`src/rtl/aftab_dawu_controller.sv`:
```
// Sequencing FSM for the AFTAB Data Adjust Write Unit: load, byte-serial write, done/error.
// Optional misaligned-store abort is compiled in with AFTAB_DAWU_MISALIGN_CHECK_EN.
module aftab_dawu_controller (
   input  logic       clk,
   input  logic       rst,
   input  logic       startDAWU,
   input  logic       memReady,
   input  logic       coCnt,
   input  logic       storeMisalignedFlag,
   output logic       LdAddr,
   output logic       LdData,
   output logic       LdNumBytes,
   output logic       iniCnt,
   output logic       incCnt,
   output logic [1:0] initValueCnt,
   output logic       zeroAddr,
   output logic       zeroData,
   output logic       zeroNumBytes,
   output logic       zeroCnt,
   output logic       enableAddr,
   output logic       enableData,
   output logic       checkMisalignedDAWU,
   output logic       writeMem,
   output logic       completeDAWU,
   output logic       dawuMisalignedException
);

   localparam int unsigned CNT_W   = 2;
   localparam int unsigned STATE_W = 2;

   localparam logic [STATE_W-1:0] S_IDLE  = 2'b00;
   localparam logic [STATE_W-1:0] S_WRITE = 2'b01;
   localparam logic [STATE_W-1:0] S_DONE  = 2'b10;
   localparam logic [STATE_W-1:0] S_ERROR = 2'b11;

   logic [STATE_W-1:0] r_state;
   logic [STATE_W-1:0] w_next_state;

   // Byte counter always restarts from byte 0 of the stored word.
   assign initValueCnt = CNT_W'(0);

`ifndef AFTAB_DAWU_MISALIGN_CHECK_EN
   logic w_unused_misaligned;
   assign w_unused_misaligned = storeMisalignedFlag;
`endif

   // State register
   always_ff @(posedge clk) begin
      if (rst) begin
         r_state <= S_IDLE;
      end else begin
         r_state <= w_next_state;
      end
   end

   // Next-state and output decode; IDLE loads/check are Mealy on startDAWU
   always_comb begin
      w_next_state            = r_state;
      LdAddr                  = 1'b0;
      LdData                  = 1'b0;
      LdNumBytes              = 1'b0;
      iniCnt                  = 1'b0;
      incCnt                  = 1'b0;
      zeroAddr                = 1'b0;
      zeroData                = 1'b0;
      zeroNumBytes            = 1'b0;
      zeroCnt                 = 1'b0;
      enableAddr              = 1'b0;
      enableData              = 1'b0;
      checkMisalignedDAWU     = 1'b0;
      writeMem                = 1'b0;
      completeDAWU            = 1'b0;
      dawuMisalignedException = 1'b0;

      case (r_state)
         S_IDLE: begin
            if (startDAWU) begin
`ifdef AFTAB_DAWU_MISALIGN_CHECK_EN
               checkMisalignedDAWU = 1'b1;
               if (storeMisalignedFlag) begin
                  w_next_state = S_ERROR;
               end else begin
                  LdAddr       = 1'b1;
                  LdData       = 1'b1;
                  LdNumBytes   = 1'b1;
                  iniCnt       = 1'b1;
                  w_next_state = S_WRITE;
               end
`else
               LdAddr       = 1'b1;
               LdData       = 1'b1;
               LdNumBytes   = 1'b1;
               iniCnt       = 1'b1;
               w_next_state = S_WRITE;
`endif
            end
         end

         S_WRITE: begin
            enableAddr = 1'b1;
            enableData = 1'b1;
            writeMem   = 1'b1;
            // Bus held stable until memory accepts; last byte leaves the counter alone.
            if (memReady) begin
               if (coCnt) begin
                  w_next_state = S_DONE;
               end else begin
                  incCnt = 1'b1;
               end
            end
         end

         S_DONE: begin
            completeDAWU = 1'b1;
            zeroAddr     = 1'b1;
            zeroData     = 1'b1;
            zeroNumBytes = 1'b1;
            zeroCnt      = 1'b1;
            w_next_state = S_IDLE;
         end

`ifdef AFTAB_DAWU_MISALIGN_CHECK_EN
         S_ERROR: begin
            dawuMisalignedException = 1'b1;
            w_next_state            = S_IDLE;
         end
`endif

         default: begin
            w_next_state = S_IDLE;
         end
      endcase
   end

endmodule

```
`config.mk`:
```
export PLATFORM = ihp-sg13g2
export DESIGN_NAME = aftab_dawu_controller
export DESIGN_NICKNAME = d
export VERILOG_FILES = /design/src/rtl/aftab_dawu_controller.sv
export SDC_FILE = /design/constraint.sdc
export NUM_CORES = 1
export LEC_CHECK = 0
export BUFFER_PORTS_ARGS = -buffer_cell sg13g2_buf_2
export CAP_MARGIN = 20
export CELL_PAD_IN_SITES_DETAIL_PLACEMENT = 0
export CELL_PAD_IN_SITES_GLOBAL_PLACEMENT = 1
export CORE_AREA = 20 20 83 86
export DETAILED_ROUTE_END_ITERATION = 8
export DIE_AREA = 0 0 103 106
export PLACE_DENSITY_LB_ADDON = 0.1
export SYNTH_ARGS = -nofsm -noshare
export SYNTH_HDL_FRONTEND = slang
export SYNTH_SLANG_ARGS = --single-unit
```
`constraint.sdc`:
```
create_clock -name clk -period 0.8 [get_ports clk]
set_input_delay 0.08 -clock clk [delete_from_list [all_inputs] [get_ports clk]]
set_output_delay 0.08 -clock clk [all_outputs]
set_load 0.02 [all_outputs]
```
`ihp-sg13g2_excerpts/config.mk`:
```
# Some lines of ihp-sg13g2/config.mk
# A value set with ?= is a default, which the design's own settings replace.
export DONT_USE_CELLS += \
sg13g2_lgcp_1 \
sg13g2_sighold \
sg13g2_slgcp_1 \
sg13g2_dfrbp_2
export IO_PLACER_V ?= Metal2
export IO_PLACER_H ?= Metal3
export CORE_MARGIN ?= 17.5
export PLACE_DENSITY ?= 0.65
export MIN_ROUTING_LAYER    ?= Metal2
export MAX_ROUTING_LAYER    ?= Metal5
```
`ihp-sg13g2_excerpts/tech.lef`:
```
# Some lines of ihp-sg13g2/lef/sg13g2_tech.lef
LAYER Metal2
  TYPE ROUTING ;
  DIRECTION VERTICAL ;
  PITCH 0.48 ;
  WIDTH 0.20 ;
END Metal2
LAYER Metal3
  TYPE ROUTING ;
  DIRECTION HORIZONTAL ;
  PITCH 0.42 ;
  WIDTH 0.20 ;
END Metal3
LAYER Metal4
  TYPE ROUTING ;
  DIRECTION VERTICAL ;
  PITCH 0.48 ;
  WIDTH 0.20 ;
END Metal4
LAYER Metal5
  TYPE ROUTING ;
  DIRECTION HORIZONTAL ;
  PITCH 0.42 ;
  WIDTH 0.20 ;
END Metal5
# Some lines of ihp-sg13g2/lef/sg13g2_stdcell.lef
SITE CoreSite
  CLASS CORE ;
  SIZE 0.48 BY 3.78 ;
END CoreSite
```
`ihp-sg13g2_excerpts/setRC.tcl`:
```
# Some lines of ihp-sg13g2/setRC.tcl
# kohm/um and pF/um, for estimates until the routed wires are extracted.
set_layer_rc -layer Metal2 -resistance 2.53519E-03 -capacitance 1.69121E-04
set_layer_rc -layer Metal3 -resistance 1.54329E-03 -capacitance 1.82832E-04
set_layer_rc -layer Metal4 -resistance 6.31424E-04 -capacitance 1.66454E-04
set_layer_rc -layer Metal5 -resistance 6.84051E-04 -capacitance 8.57431E-05
set_wire_rc -signal -resistance 2.07259E-03 -capacitance 1.73072E-04
set_wire_rc -clock -resistance 2.48603E-03 -capacitance 1.44812E-04
```
`ihp-sg13g2_excerpts/cells.lib`:
```
/* Excerpt of the cell library that the flow read, with its values unchanged. Cells: for some kinds
   of gate, the type with the most total area after synthesis (run 1). Some cells of the worst setup
   path after synthesis (run 1) are included. Some of that path's arcs have their delay table, in
   full. The other tables are samples, cut to their first index points. Everything else is left out.
   */
/* ihp-sg13g2/lib/sg13g2_stdcell_typ_1p20V_25C.lib */
library (sg13g2_stdcell_typ_1p20V_25C) {
  delay_model : table_lookup;
  capacitive_load_unit (1,pf);
  leakage_power_unit : "1pW";
  time_unit : "1ns";
  voltage_unit : "1V";
  input_threshold_pct_fall : 50;
  input_threshold_pct_rise : 50;
  nom_temperature : 25;
  nom_voltage : 1.2;
  output_threshold_pct_fall : 50;
  output_threshold_pct_rise : 50;
  slew_lower_threshold_pct_fall : 20;
  slew_lower_threshold_pct_rise : 20;
  slew_upper_threshold_pct_fall : 80;
  slew_upper_threshold_pct_rise : 80;
  operating_conditions (sg13g2_stdcell_typ_1p20V_25C) {
    process : 1;
    temperature : 25;
    voltage : 1.2;
  }
  power_lut_template (POWER_7x7ds1) {
    variable_1 : input_transition_time;
    variable_2 : total_output_net_capacitance;
  }
  lu_table_template (TIMING_DELAY_7x7ds1) {
    variable_1 : input_net_transition;
    variable_2 : total_output_net_capacitance;
  }
  power_lut_template (passive_POWER_7x1ds1) {
    variable_1 : input_transition_time;
  }
  cell (sg13g2_buf_1) {
    area : 7.2576;
    cell_leakage_power : 110.317;
    pin (X) {
      direction : "output";
      function : "A";
      max_capacitance : 0.3;
      timing () {
        related_pin : "A";
        timing_sense : positive_unate;
        timing_type : combinational;
        cell_rise (TIMING_DELAY_7x7ds1) {
          index_1 ("0.0186, 0.0966, 0.174, 0.3294, 0.6408, 1.263, 2.5074");
          index_2 ("0.001, 0.0234, 0.039, 0.0648, 0.108, 0.18, 0.3");
          values ( \
            "0.0497009, 0.115315, 0.158891, 0.230819, 0.350969, 0.551218, 0.884669", \
            "0.0829743, 0.149228, 0.192875, 0.26469, 0.385024, 0.585176, 0.91895", \
            "0.103788, 0.170779, 0.214343, 0.286279, 0.406452, 0.606907, 0.940268", \
            "0.132908, 0.202704, 0.246186, 0.317797, 0.437829, 0.63809, 0.971759", \
            "0.172056, 0.249008, 0.292117, 0.363637, 0.483223, 0.683356, 1.01661", \
            "0.224761, 0.315172, 0.358203, 0.429152, 0.5489, 0.747993, 1.08054", \
            "0.295565, 0.406667, 0.45348, 0.525325, 0.64542, 0.845755, 1.1786" \
          );
        }
      }
      internal_power () {
        related_pin : "A";
        rise_power (POWER_7x7ds1) {
          index_1 ("0.0186, 0.0966");
          index_2 ("0.001, 0.0234");
          values ( \
            "0.00571442, 0.00612442", \
            "0.00544305, 0.00577911" \
          );
        }
      }
    }
    pin (A) {
      direction : "input";
      capacitance : 0.00226339;
    }
  }
  cell (sg13g2_dfrbpq_1) {
    area : 48.9888;
    cell_leakage_power : 510.516;
    pin (Q) {
      direction : "output";
      function : "IQ";
      max_capacitance : 0.3;
      timing () {
        related_pin : "CLK";
        timing_sense : non_unate;
        timing_type : rising_edge;
        cell_fall (TIMING_DELAY_7x7ds1) {
          index_1 ("0.0186, 0.0966, 0.174, 0.3294, 0.6408, 1.263, 2.5074");
          index_2 ("0.001, 0.0234, 0.039, 0.0648, 0.108, 0.18, 0.3");
          values ( \
            "0.154285, 0.209118, 0.243731, 0.300859, 0.396453, 0.555453, 0.820278", \
            "0.191894, 0.246853, 0.281603, 0.338701, 0.434144, 0.593605, 0.857955", \
            "0.217177, 0.272107, 0.306819, 0.363899, 0.459339, 0.618299, 0.883161", \
            "0.253708, 0.308658, 0.343414, 0.400468, 0.495945, 0.654813, 0.919667", \
            "0.304544, 0.359502, 0.394272, 0.451322, 0.546755, 0.705678, 0.97054", \
            "0.373717, 0.428682, 0.463415, 0.520528, 0.615938, 0.774976, 1.03977", \
            "0.460282, 0.51517, 0.549932, 0.607023, 0.702482, 0.861511, 1.12629" \
          );
        }
      }
    }
    pin (CLK) {
      direction : "input";
      capacitance : 0.00276968;
      internal_power () {
        rise_power (passive_POWER_7x1ds1) {
          index_1 ("0.0186, 0.0966, 0.174");
          values ( \
            "0.0110468, 0.0106605, 0.0106869" \
          );
        }
      }
    }
    pin (D) {
      direction : "input";
      capacitance : 0.00141962;
    }
    pin (RESET_B) {
      direction : "input";
      capacitance : 0.00508666;
    }
    ff (IQ,IQN) {
      clear : "RESET_B'";
      clocked_on : "CLK";
      next_state : "D";
    }
  }
  cell (sg13g2_nor3_1) {
    area : 9.072;
    pin (Y) {
      direction : "output";
      function : "!(A+B+C)";
      max_capacitance : 0.3;
      timing () {
        related_pin : "A";
        timing_sense : negative_unate;
        timing_type : combinational;
        cell_rise (TIMING_DELAY_7x7ds1) {
          index_1 ("0.0186, 0.0966, 0.174, 0.3294, 0.6408, 1.263, 2.5074");
          index_2 ("0.001, 0.0234, 0.039, 0.0648, 0.108, 0.18, 0.3");
          values ( \
            "0.0767666, 0.275602, 0.412142, 0.637529, 1.01487, 1.64369, 2.69153", \
            "0.10234, 0.302984, 0.439952, 0.666129, 1.04405, 1.67329, 2.72087", \
            "0.117871, 0.324683, 0.461865, 0.68812, 1.06613, 1.6956, 2.74491", \
            "0.138629, 0.36402, 0.503558, 0.730314, 1.10864, 1.73853, 2.78774", \
            "0.162883, 0.429912, 0.579687, 0.813857, 1.19485, 1.82446, 2.87327", \
            "0.189889, 0.530382, 0.701577, 0.958264, 1.3575, 1.99605, 3.04455", \
            "0.23146, 0.67351, 0.885641, 1.18532, 1.63072, 2.31122, 3.38852" \
          );
        }
      }
    }
    pin (A) {
      direction : "input";
      capacitance : 0.00301098;
    }
    pin (B) {
      direction : "input";
      capacitance : 0.00302226;
    }
    pin (C) {
      direction : "input";
      capacitance : 0.00289876;
    }
  }
  cell (sg13g2_nor4_2) {
    area : 21.7728;
    cell_leakage_power : 199.535;
    pin (Y) {
      direction : "output";
      function : "!(A+B+C+D)";
      max_capacitance : 0.6;
    }
    pin (A) {
      direction : "input";
      capacitance : 0.00575888;
    }
    pin (B) {
      direction : "input";
      capacitance : 0.00571716;
    }
    pin (C) {
      direction : "input";
      capacitance : 0.00567206;
    }
    pin (D) {
      direction : "input";
      capacitance : 0.00553397;
    }
  }
}
```
# Word-level counts from Yosys, hierarchy flattened
# Cells that the tools add are included.
# totals
regBits	2
in_bits	6
output_inout_bits	17
word_cells	19
# op_classes
n_eq_ne	5
mux	11
reduce_logical	2
# op_table
op	n
1-bit 2-to-1 mux	7
2-bit 2-to-1 mux	3
2-bit inequality test (second input constant)	3
2-bit case mux with 2 select lines	1
3-bit AND reduction	1
2-bit by 1-bit equality test with 1-bit output (second input constant)	1
2-bit equality test (second input constant)	1
2-bit logical NOT	1

# Depth between registers and ports, before layout
# Gate-level depths: netlist (run 1).
# logic_depth
ltp_word	3
mapped_depth	3

# Least setup slack after synthesis (run 1)
# No wires, ideal clock.
# synth_path
kind	register -> output
startpoint	register r_state[0]
endpoint	output port LdData
arrival_time_ns	0.701
t_required_ns	0.720
path_slack_ns	0.019
stages_incl_launch_ff	3
path_buffers	1
cell_sequence	dfrbpq_1 > nor3_1 > buf_1
# synth_via
elab_chain_len	2
# synth_lines
element	line_no	source
start, declared	36	logic [STATE_W-1:0] r_state;
start signal, assigned	52	r_state <= w_next_state;
2-bit logical NOT	n/a	
1-bit 2-to-1 mux	n/a	
end, declared	11	output logic LdData,
# Every way passes these cells.

# Final worst setup path (run 1)
# layout_path
startpoint	register r_state[0]
endpoint	output port incCnt
# layout_via
elab_chain_len	2
# layout_lines
element	line_no	source
2-bit by 1-bit equality test with 1-bit output	75	case (r_state)
1-bit 2-to-1 mux	75	
end, declared	14	output logic incCnt,
# Every way passes these cells.

# Cells and area after synthesis (run 1), for the excerpt's cell types
# synth_cells_by_type
cell	n	total_area_um2
dfrbpq_1	2	98.0
buf_1	13	94.3
nor4_2	1	21.8
nor3_1	1	9.1
types not in the excerpt (8)	11	99.8
total	28	323.0

# Slew, load and delay along the worst setup path after synthesis (run 1)
# No wires, ideal clock.
# synth_path_start
kind	register -> output
launch_clock_arrival_ns	0.0000
# synth_path_arcs
cell	arc	edge_in_out	input_transition_ns	fanout	load_cap_pF	cell_delay_ns	out_arrival_ns
dfrbpq_1	CLK to Q	rise to fall	0.0000	6	0.0166	0.1835	0.1835
nor3_1	A to Y	fall to rise	0.0593	4	0.0269	0.3204	0.5039
buf_1	A to X	rise to rise	0.3654	1	0.0200	0.1973	0.7012
# synth_path_end
arrival_time_ns	0.7012
t_required_ns	0.7200
path_slack_ns	0.0188

==> results of run 1 <==
per-layer routing:
layer   track usage  routed length, um
Metal5            0                  0
Metal4            0                  0
Metal3      0.02600                642
Metal2      0.03402                434
logic make-up after synthesis:
logic type             synth area share
buffers and inverters            0.3258
and+or+nand+nor                  0.3258
DFF                              0.3034
other                           0.04494
worst max-delay path, delay by kind of cell (launching register included):
family,cells,cell delay (ns)
buffers and inverters,1,0.11
DFF,1,0.21
and+or+nand+nor,2,0.23
final cells by class:
| cell class | instances | share of cell area |
|---|---|---|
| multi-input cells | 9 | 0.2406 |
| clock buffers | 3 | 0.05639 |
| inverters | 2 | 0.02256 |
| tie cells | 6 | 0.09023 |
| repair buffers | 21 | 0.3797 |
| flip-flops and latches | 2 | 0.2105 |
where the power goes:
| part | switching [W] | total, W | internal, W |
|---|---|---|---|
| Combinational | 0.0000520 | 0.0000839 | 0.0000318 |
| Sequential | 0.00000432 | 0.000147 | 0.000143 |
| Clock | 0.0000355 | 0.000108 | 0.0000726 |
layout by cell type (no fill, tap or decap), drive strengths merged:
| cell type | instances |
|---|---|
| and3 | 1 |
| buf | 24 |
| dfrbpq | 2 |
| inv | 2 |
| nand3b | 1 |
| nor2 | 2 |
| nor2b | 2 |
| nor3 | 2 |
| nor4 | 1 |
| tiehi | 2 |
| tielo | 4 |
through the flow:
stage,hold slack (ns),instance area [sq um],TNS [ns],setup slack [ns],std cells
final,0.09005,482.6,0,0.04582,43
after global routing,0.08663,482.6,-0.02037,-0.02037,43
after floorplan,0.1360,352.0,0,0.01876,32
after CTS,0.08657,451.8,0,0.0007009,39
after global placement,0.2207,411.9,0,0.1380,36
after detailed placement,0.2237,411.9,0,0.1136,36
path summary, 6_finish.rpt:
path | start | endpoint | slack (ns) | depth (start not counted)
max reg2reg | r_state[0] | r_state[1] | 0.24 | 2
min reg2reg | r_state[1] | r_state[0] | 0.35 | 2
max | r_state[0] | incCnt | 0.05 | 3
min | rst | r_state[1] | 0.09 | 2
repair_timing:
| action | CTS | global route |
|---|---|---|
| hold buffers | 0 | 0 |
| gates resized for setup | 3 | 1 |
| endpoints found under the setup margin | 9 | 6 |
| setup buffers | 0 | 4 |
| pin swaps | 1 | 2 |
| gates cloned | 0 | 0 |
==> out/metrics.csv, run 1 <==
metric;value;unit
status;finished clean;
grtUsageTotal;0.01474;
worstPathCellList;nand3b_1, nor2_1, buf_2;
ys_warn_count;1;
drc;0;
max_freq;1.326;GHz
critPathArrivalTime;0.67;ns
port_buffers;17;
rows;16;
top_regs;r_state x2;
place_congestion;0.5293;
io_pins;23;
syn_area;323.0;sq um
synthCells;28;
synth_top_area_share;0.3034;
clock-root-buffer;buf_2;
ys_seq_elements;2;
peakVddDrop;2.100;mV
ys_seq_area_frac;0.3034;
regArea;101.6;sq um
startpoint_type;flop;
num_vias;173;
clock_latency;0.13;ns
path_class;reg2out;
cts.clk_slew.worst_paths;0.02;ns
cts_num_sinks;2;
n_antenna_cell;0;
relSlewSlack;0.9515;
p_per_area;703.6;mW/mm^2
yosys.area.top_type;dfrbpq_1;
cpPeakStageDelay;0.21;ns
first_pass_iters;2;
viasPerCell;4.023;
fillers;303;
finalSetupViolations;0;
antenna_found_initial;0;
fin_skew;0.00001939;ns
slowest_stage;dfrbpq_2;
hold_class;in2reg;
taps;0;
cts_made_buffers;3;
overflow;0;
synth_ff_type;dfrbpq_1;
fin_nets;51;
synth.area.top_cells;dfrbpq_1 30%, buf_1 29%, nor4_2 6.7%;
synth_most_common_cell;buf_1;
ys_types;12;
power.leakage;203.8;nW
multiInputGateArea;116.1;sq um
start_util;0.08558;
top_register;r_state;
largest_reg_flops;2;
period_minus_slack;0.7542;ns
fin_util;0.1279;
synth_common_cells;13 x buf_1, 2 x dfrbpq_1, 2 x inv_1, 2 x nor2_1, 2 x nor2b_1;
rsz0062_at_grt;true;
drive_above_1_share;0.6047;
totalPowerFinal;0.0003396;W
worst_pin_slew;0.1217;ns
drtIter0Drc;7;
routed_wl;1.076;mm
grt_pass1_wl;1.468;mm
grt_pass1_vias;192;
slew_viol_final;0;
crit_path_max_fanout;6;
die_y;106;um
die_w;103;um
ant_nets;0;
cts_tree;done;
endpoint_kind;primary output;
drv_cap;0;
finalHoldViolations;0;
clock_path_buffers;2;
hpwl;913;um
area_delta_synth_final;49.44;%
core-area;0.003774;sq mm
wire_per_inst;25.02;um
syn_area_per_cell;11.53;sq um
drv_fanout;0;
cp.required;0.72;ns
h-tree-depth;1;
grt_max_degree;7;
fin_crit_sh;0.9427;
dieArea;0.01092;sq mm
(Power assumes the default switching activity.)
==> inputs of run 2 (changes only) <==
--- a/config.mk
+++ b/config.mk
@@ -10,6 +10,7 @@
 export CELL_PAD_IN_SITES_DETAIL_PLACEMENT = 0
 export CELL_PAD_IN_SITES_GLOBAL_PLACEMENT = 1
 export CORE_AREA = 20 20 83 86
+export CTS_BUF_LIST = sg13g2_buf_8
 export DETAILED_ROUTE_END_ITERATION = 8
 export DIE_AREA = 0 0 103 106
 export PLACE_DENSITY_LB_ADDON = 0.1
==> run 2 against run 1 <==
Against the previous run:
- die area is the same
- sequential power is essentially flat
- combinational power shrank 4.3%
- cell area grew 3.0%
- critical endpoint unchanged
==> out/metrics.csv, run 2 (same netlist as run 1, synthesis figures left out) <==
metric;value;unit;change
port_buffers;17;;unchanged
worstPathCellList;nand3b_1, nor2_1, buf_2;;unchanged
overflow;0;;unchanged
worst_pin_slew;0.1224;ns;was 0.1217 ns
hold_buffers;0;;unchanged
max_freq;1.348;GHz;was 1.326 GHz
ant_nets;0;;unchanged
largest_reg_flops;2;;unchanged
viasPerCell;4.205;;was 4.023
path_class;reg2out;;unchanged
period_minus_slack;0.7418;ns;was 0.7542 ns
swShare;0.1987;;was 0.2706
fillers;297;;was 303
taps;0;;unchanged
dr_wl_metal3;632;um;was 642 um
grtUsageTotal;0.01474;;unchanged
fin_util;0.1317;;was 0.1279
cpPeakStageDelay;0.20;ns;was 0.21 ns
power.leakage;204.9;nW;was 203.8 nW
p_per_area;1121;mW/mm^2;was 703.6 mW/mm^2
power_switching;0.0001108;W;was 0.00009188 W
grt_pass1_vias;191;;was 192
clock_latency;0.11;ns;was 0.13 ns
die_y;106;um;unchanged
clock_path_buffers;2;;unchanged
io_pins;23;;unchanged
clock-root-buffer;buf_8;;was buf_2
cts.clk_slew.worst_paths;0.02;ns;about the same
clkPwrFrac;0.589;;was 0.319
finalSetupViolations;0;;unchanged
core-area;0.003774;sq mm;unchanged
cts_tree;done;;unchanged
grt_pass1_wl;1.468;mm;unchanged
slew_viol_final;0;;unchanged
hpwl;913;um;unchanged
cts_num_sinks;2;;unchanged
endpoint_kind;primary output;;unchanged
peakVddDrop;6.670;mV;was 2.100 mV
grt_max_degree;7;;unchanged
start_util;0.08558;;unchanged
place_congestion;0.5293;;unchanged
antenna_found_initial;0;;unchanged
crit_path_max_fanout;5;;was 6
rows;16;;unchanged
n_antenna_cell;0;;unchanged
h-tree-depth;1;;unchanged
setup-tns-final;0;ns;unchanged
top_regs;r_state x2;;unchanged
top_register;r_state;;unchanged
final_common_cell;buf_2;;unchanged
highest_layer;Metal3;;unchanged
critPathArrivalTime;0.66;ns;was 0.67 ns
routedLengthmetal2;412;um;was 434 um
cp.required;0.72;ns;about the same
wire_per_inst;26.77;um;was 25.02 um
drtIter0Drc;3;;was 7
final_cell_mix;17 x buf_2, 4 x tielo, 3 x buf_8;;was 20 x buf_2, 4 x tielo, 4 x buf_1
status;finished clean;;unchanged
first_pass_iters;2;;unchanged
area_delta_synth_final;53.93;%;was 49.44%
cts_made_buffers;3;;unchanged
wl_metal4;0;um;unchanged
pwr-share-seq;0.266;;was 0.434
drv_cap;0;;unchanged
relSlewSlack;0.9512;;was 0.9515
hold_class;in2reg;;unchanged
dieArea;0.01092;sq mm;unchanged
rsz0062_at_grt;false;;was true
internal-power;0.0004465;W;was 0.0002475 W
fin_crit_sh;0.9272;;was 0.9427
drive_above_1_share;0.6667;;was 0.6047
drv_fanout;0;;unchanged
fin_nets;47;;was 51
hold_ws;0.1060;ns;was 0.09005 ns
routed_wl;1.044;mm;was 1.076 mm
num_vias;164;;was 173
fin_skew;0.0001233;ns;was 0.00001939 ns
slowest_stage;dfrbpq_2;;unchanged
drc;0;;unchanged
die_w;103;um;unchanged
finalHoldViolations;0;;unchanged
power_frac_comb;0.144;;was 0.247
startpoint_type;flop;;unchanged
## run 2: cell count changes in the layout (fill, tap and decap cells not counted)
| cell | delta |
|---|---|
| buf_2 | -3 |
| buf_1 | -4 |
| buf_8 | +3 |
## run 2: power groups by stage
stage	logic [W]	clock network [W]	registers [W]
floorplan	0.0000556	0	0.000145
global route	0.0000878	0.000346	0.000150
finish	0.0000803	0.000329	0.000149
CTS	0.0000812	0.000334	0.000147
detailed placement	0.0000799	0	0.000147
global placement	0.0000796	0	0.000147
## run 2: area by class of cell
type                       count  area [sq um]  area share
timing repair buffer          17         154.2      0.3102
clock buffer                   3         70.76      0.1423
inverter                       2         10.89     0.02190
sequential                     2         101.6      0.2044
tie                            6         43.55     0.08759
multi-input combinational      9         116.1      0.2336
## run 2: what timing repair did
action	CTS	global route
pin swaps	1	1
resized for setup	2	2
endpoints found under the hold margin	0	0
endpoints found under the setup margin	9	9
setup buffers	0	0
## run 2: path summary, 6_finish.rpt
kind	start	end	slack [ns]	cells past startpoint
worst max register to register	r_state[1]	r_state[1]	0.24	2
worst min register to register	r_state[1]	r_state[0]	0.30	1
worst max-delay path	r_state[1]	incCnt	0.06	3
worst min-delay path	rst	r_state[1]	0.11	2
## run 2: metal layers
| layer | GRT usage | vias to the layer above |
|---|---|---|
| Metal1 | - | 92 |
| Metal2 | 0.03402 | 72 |
| Metal3 | 0.02600 | 0 |
| Metal4 | 0 | 0 |
| Metal5 | 0 | - |
## run 2: worst max-delay path: cells and delay by family, from the launching register on
kind          cells  cell delay, ns
buf+inv           1            0.11
flops             1            0.20
simple gates      2            0.23
## run 2: metrics by stage
| stage | setup WS, ns | cell area [sq um] | std cells | total power (W) |
|---|---|---|---|---|
| global placement | 0.1380 | 411.9 | 36 | 0.0002262 |
| CTS | 0.0008676 | 493.5 | 39 | 0.0005619 |
| finish | 0.05823 | 497.1 | 39 | 0.0005575 |
| floorplan | 0.01876 | 352.0 | 32 | 0.0002007 |
| global route | 0.004870 | 497.1 | 39 | 0.0005832 |
| detailed placement | 0.1136 | 411.9 | 36 | 0.0002266 |
==> inputs of run 3 (changes only) <==
--- a/config.mk
+++ b/config.mk
@@ -13,6 +13,7 @@
 export CTS_BUF_LIST = sg13g2_buf_8
 export DETAILED_ROUTE_END_ITERATION = 8
 export DIE_AREA = 0 0 103 106
+export HOLD_SLACK_MARGIN = 0.15
 export PLACE_DENSITY_LB_ADDON = 0.1
 export SYNTH_ARGS = -nofsm -noshare
 export SYNTH_HDL_FRONTEND = slang
==> constraint.sdc (replaced) <==
create_clock -name clk -period 0.8 [get_ports clk]
set_input_delay 0.08 -clock clk [delete_from_list [all_inputs] [get_ports clk]]
set_output_delay 0.08 -clock clk [all_outputs]
set_load 0.01 [all_outputs]
==> run 3 against run 2 <==
Against the previous run:
- via count rose by 4.9%
- setup slack got worse by 0.020 ns
- clock skew did not move
- sequential power barely moved
- clock-buffer cell count did not move
- worst hold slack improved by 0.057 ns
- non-clock buffer count rose by 2
- maximum frequency fell by 2.6%
- highest routed layer unchanged
==> out/metrics.csv, run 3 (same netlist as run 1, synthesis figures left out) <==
metric;value;unit;change
status;finished clean;;unchanged
r2r-start;r_state[1];;unchanged
r2r_cells;2;;unchanged
num_vias;172;;was 164
slew_viol_final;0;;unchanged
drtIter0Drc;1;;was 3
n_antenna_cell;0;;unchanged
clock_latency;0.11;ns;about the same
io_pins;23;;unchanged
grt_max_degree;7;;unchanged
viasPerCell;4.195;;was 4.205
relSlewSlack;0.9512;;about the same
first_pass_iters;2;;unchanged
cts_tree;done;;unchanged
die_w;103;um;unchanged
regToRegEndpoint;r_state[1];;unchanged
drc;0;;unchanged
taps;0;;unchanged
critPathArrivalTime;0.68;ns;was 0.66 ns
cts_setup_buffers;0;;unchanged
fin_crit_sh;0.9520;;was 0.9272
start_util;0.08558;;unchanged
holdPathStages;3;;was 2
drv_cap;0;;unchanged
peakVddDrop;6.528;mV;was 6.670 mV
fin_skew;0.0001233;ns;unchanged
finalSetupViolations;0;;unchanged
rsz0062_at_grt;false;;unchanged
cts_num_sinks;2;;unchanged
antenna_found_initial;0;;unchanged
path_class;in2out;;was reg2out
cts_made_buffers;3;;unchanged
dieArea;0.01092;sq mm;unchanged
wire_per_inst;25.41;um;was 26.77 um
area_delta_synth_final;64.05;%;was 53.93%
place_congestion;0.5293;;unchanged
routed_wl;1.042;mm;was 1.044 mm
overflow;0;;unchanged
crit_path_max_fanout;3;;was 5
cp.required;0.72;ns;about the same
grt_pass1_wl;1.447;mm;was 1.468 mm
cts.clk_slew.worst_paths;0.02;ns;about the same
final_common_cell;buf_2;;unchanged
top_regs;r_state x2;;unchanged
rrSetupSlack;0.24;ns;about the same
hpwl;913;um;unchanged
p_per_area;1033;mW/mm^2;was 1121 mW/mm^2
h-tree-depth;1;;unchanged
startpoint_type;input port;;was flop
fin_nets;49;;was 47
power.leakage;203.7;nW;was 204.9 nW
port_buffers;17;;unchanged
largest_reg_flops;2;;unchanged
hold_path_startpoint;memReady;;was rst
worst_pin_slew;0.1224;ns;about the same
core-area;0.003774;sq mm;unchanged
top_register;r_state;;unchanged
finalHoldViolations;0;;unchanged
drv_fanout;0;;unchanged
die_y;106;um;unchanged
rows;16;;unchanged
grtUsageTotal;0.01445;;was 0.01474
final_cell_mix;17 x buf_2, 4 x tielo, 3 x buf_8;;unchanged
hold_class;in2reg;;unchanged
endpoint_kind;primary output;;unchanged
grt_pass1_vias;196;;was 191
period_minus_slack;0.7616;ns;was 0.7418 ns
clock_path_buffers;2;;unchanged
hold_ws;0.1632;ns;was 0.1060 ns
clock-root-buffer;buf_8;;unchanged
hold_path_end;r_state[1];;unchanged
drive_above_1_share;0.6341;;was 0.6667
setup-tns-final;0;ns;unchanged
max_freq;1.313;GHz;was 1.348 GHz
ant_nets;0;;unchanged
-- run 3: cell count changes in the layout (fill, tap and decap cells not counted) --
cell           before  now
dlygate4sd3_1       0    2
-- run 3: area by class of cell --
type | count | area (sq um)
fillers | 293 | 3244
repair buffers | 19 | 186.9
multi-input cells | 9 | 116.1
flip-flops and latches | 2 | 101.6
clock buffers | 3 | 70.76
tie cells | 6 | 43.55
inverters | 2 | 10.89
-- run 3: worst max-delay path by stage --
stage | startpoint | end | slack [ns] | cells past startpoint
after floorplan | r_state[0] | LdData | 0.16 | 2
after global placement | r_state[1] | zeroAddr | 0.15 | 2
after detailed placement | r_state[1] | zeroNumBytes | 0.13 | 2
after CTS | r_state[1] | zeroNumBytes | 0.002 | 2
after global routing | coCnt | incCnt | 0.001 | 4
final | coCnt | incCnt | 0.04 | 4
-- run 3: power by group --
group	total (W)	internal [W]	switching [W]
Sequential	0.000149	0.000143	0.00000525
Clock	0.000329	0.000273	0.0000550
Combinational	0.0000700	0.0000346	0.0000354
Total	0.000547	0.000451	0.0000956
-- run 3: timing repair --
action                                 4_1_cts  5_1_grt
endpoints found under the hold margin        2        0
setup endpoints to repair                    0       10
hold buffers                                 2        0
gates resized for setup                      0        4
-- run 3: routing by layer --
layer,GRT usage,vias up,routed length (um)
Metal3,0.02633,0,629
Metal4,0,0,0
Metal5,0,-,0
Metal1,-,96,-
Metal2,0.03218,76,412
-- run 3: worst max-delay path, stage by stage --
cell and delay, ns:
dlygate4sd3_1 0.36, buf_2 0.08, nor2_1 0.06, buf_2 0.10
-- run 3: stage by stage --
step           cells  cell area, sq um  utilization  total power, W  setup WS (ns)
6_report          41             529.8       0.1404       0.0005472        0.03837
5_1_grt           41             529.8       0.1404       0.0005731       0.001328
4_1_cts           41             515.3       0.1365       0.0005496       0.001672
3_5_place_dp      36             411.9       0.1091       0.0002105         0.1298
3_3_place_gp      36             411.9       0.1091       0.0002101         0.1541
2_1_floorplan     32             352.0            -       0.0001845         0.1601
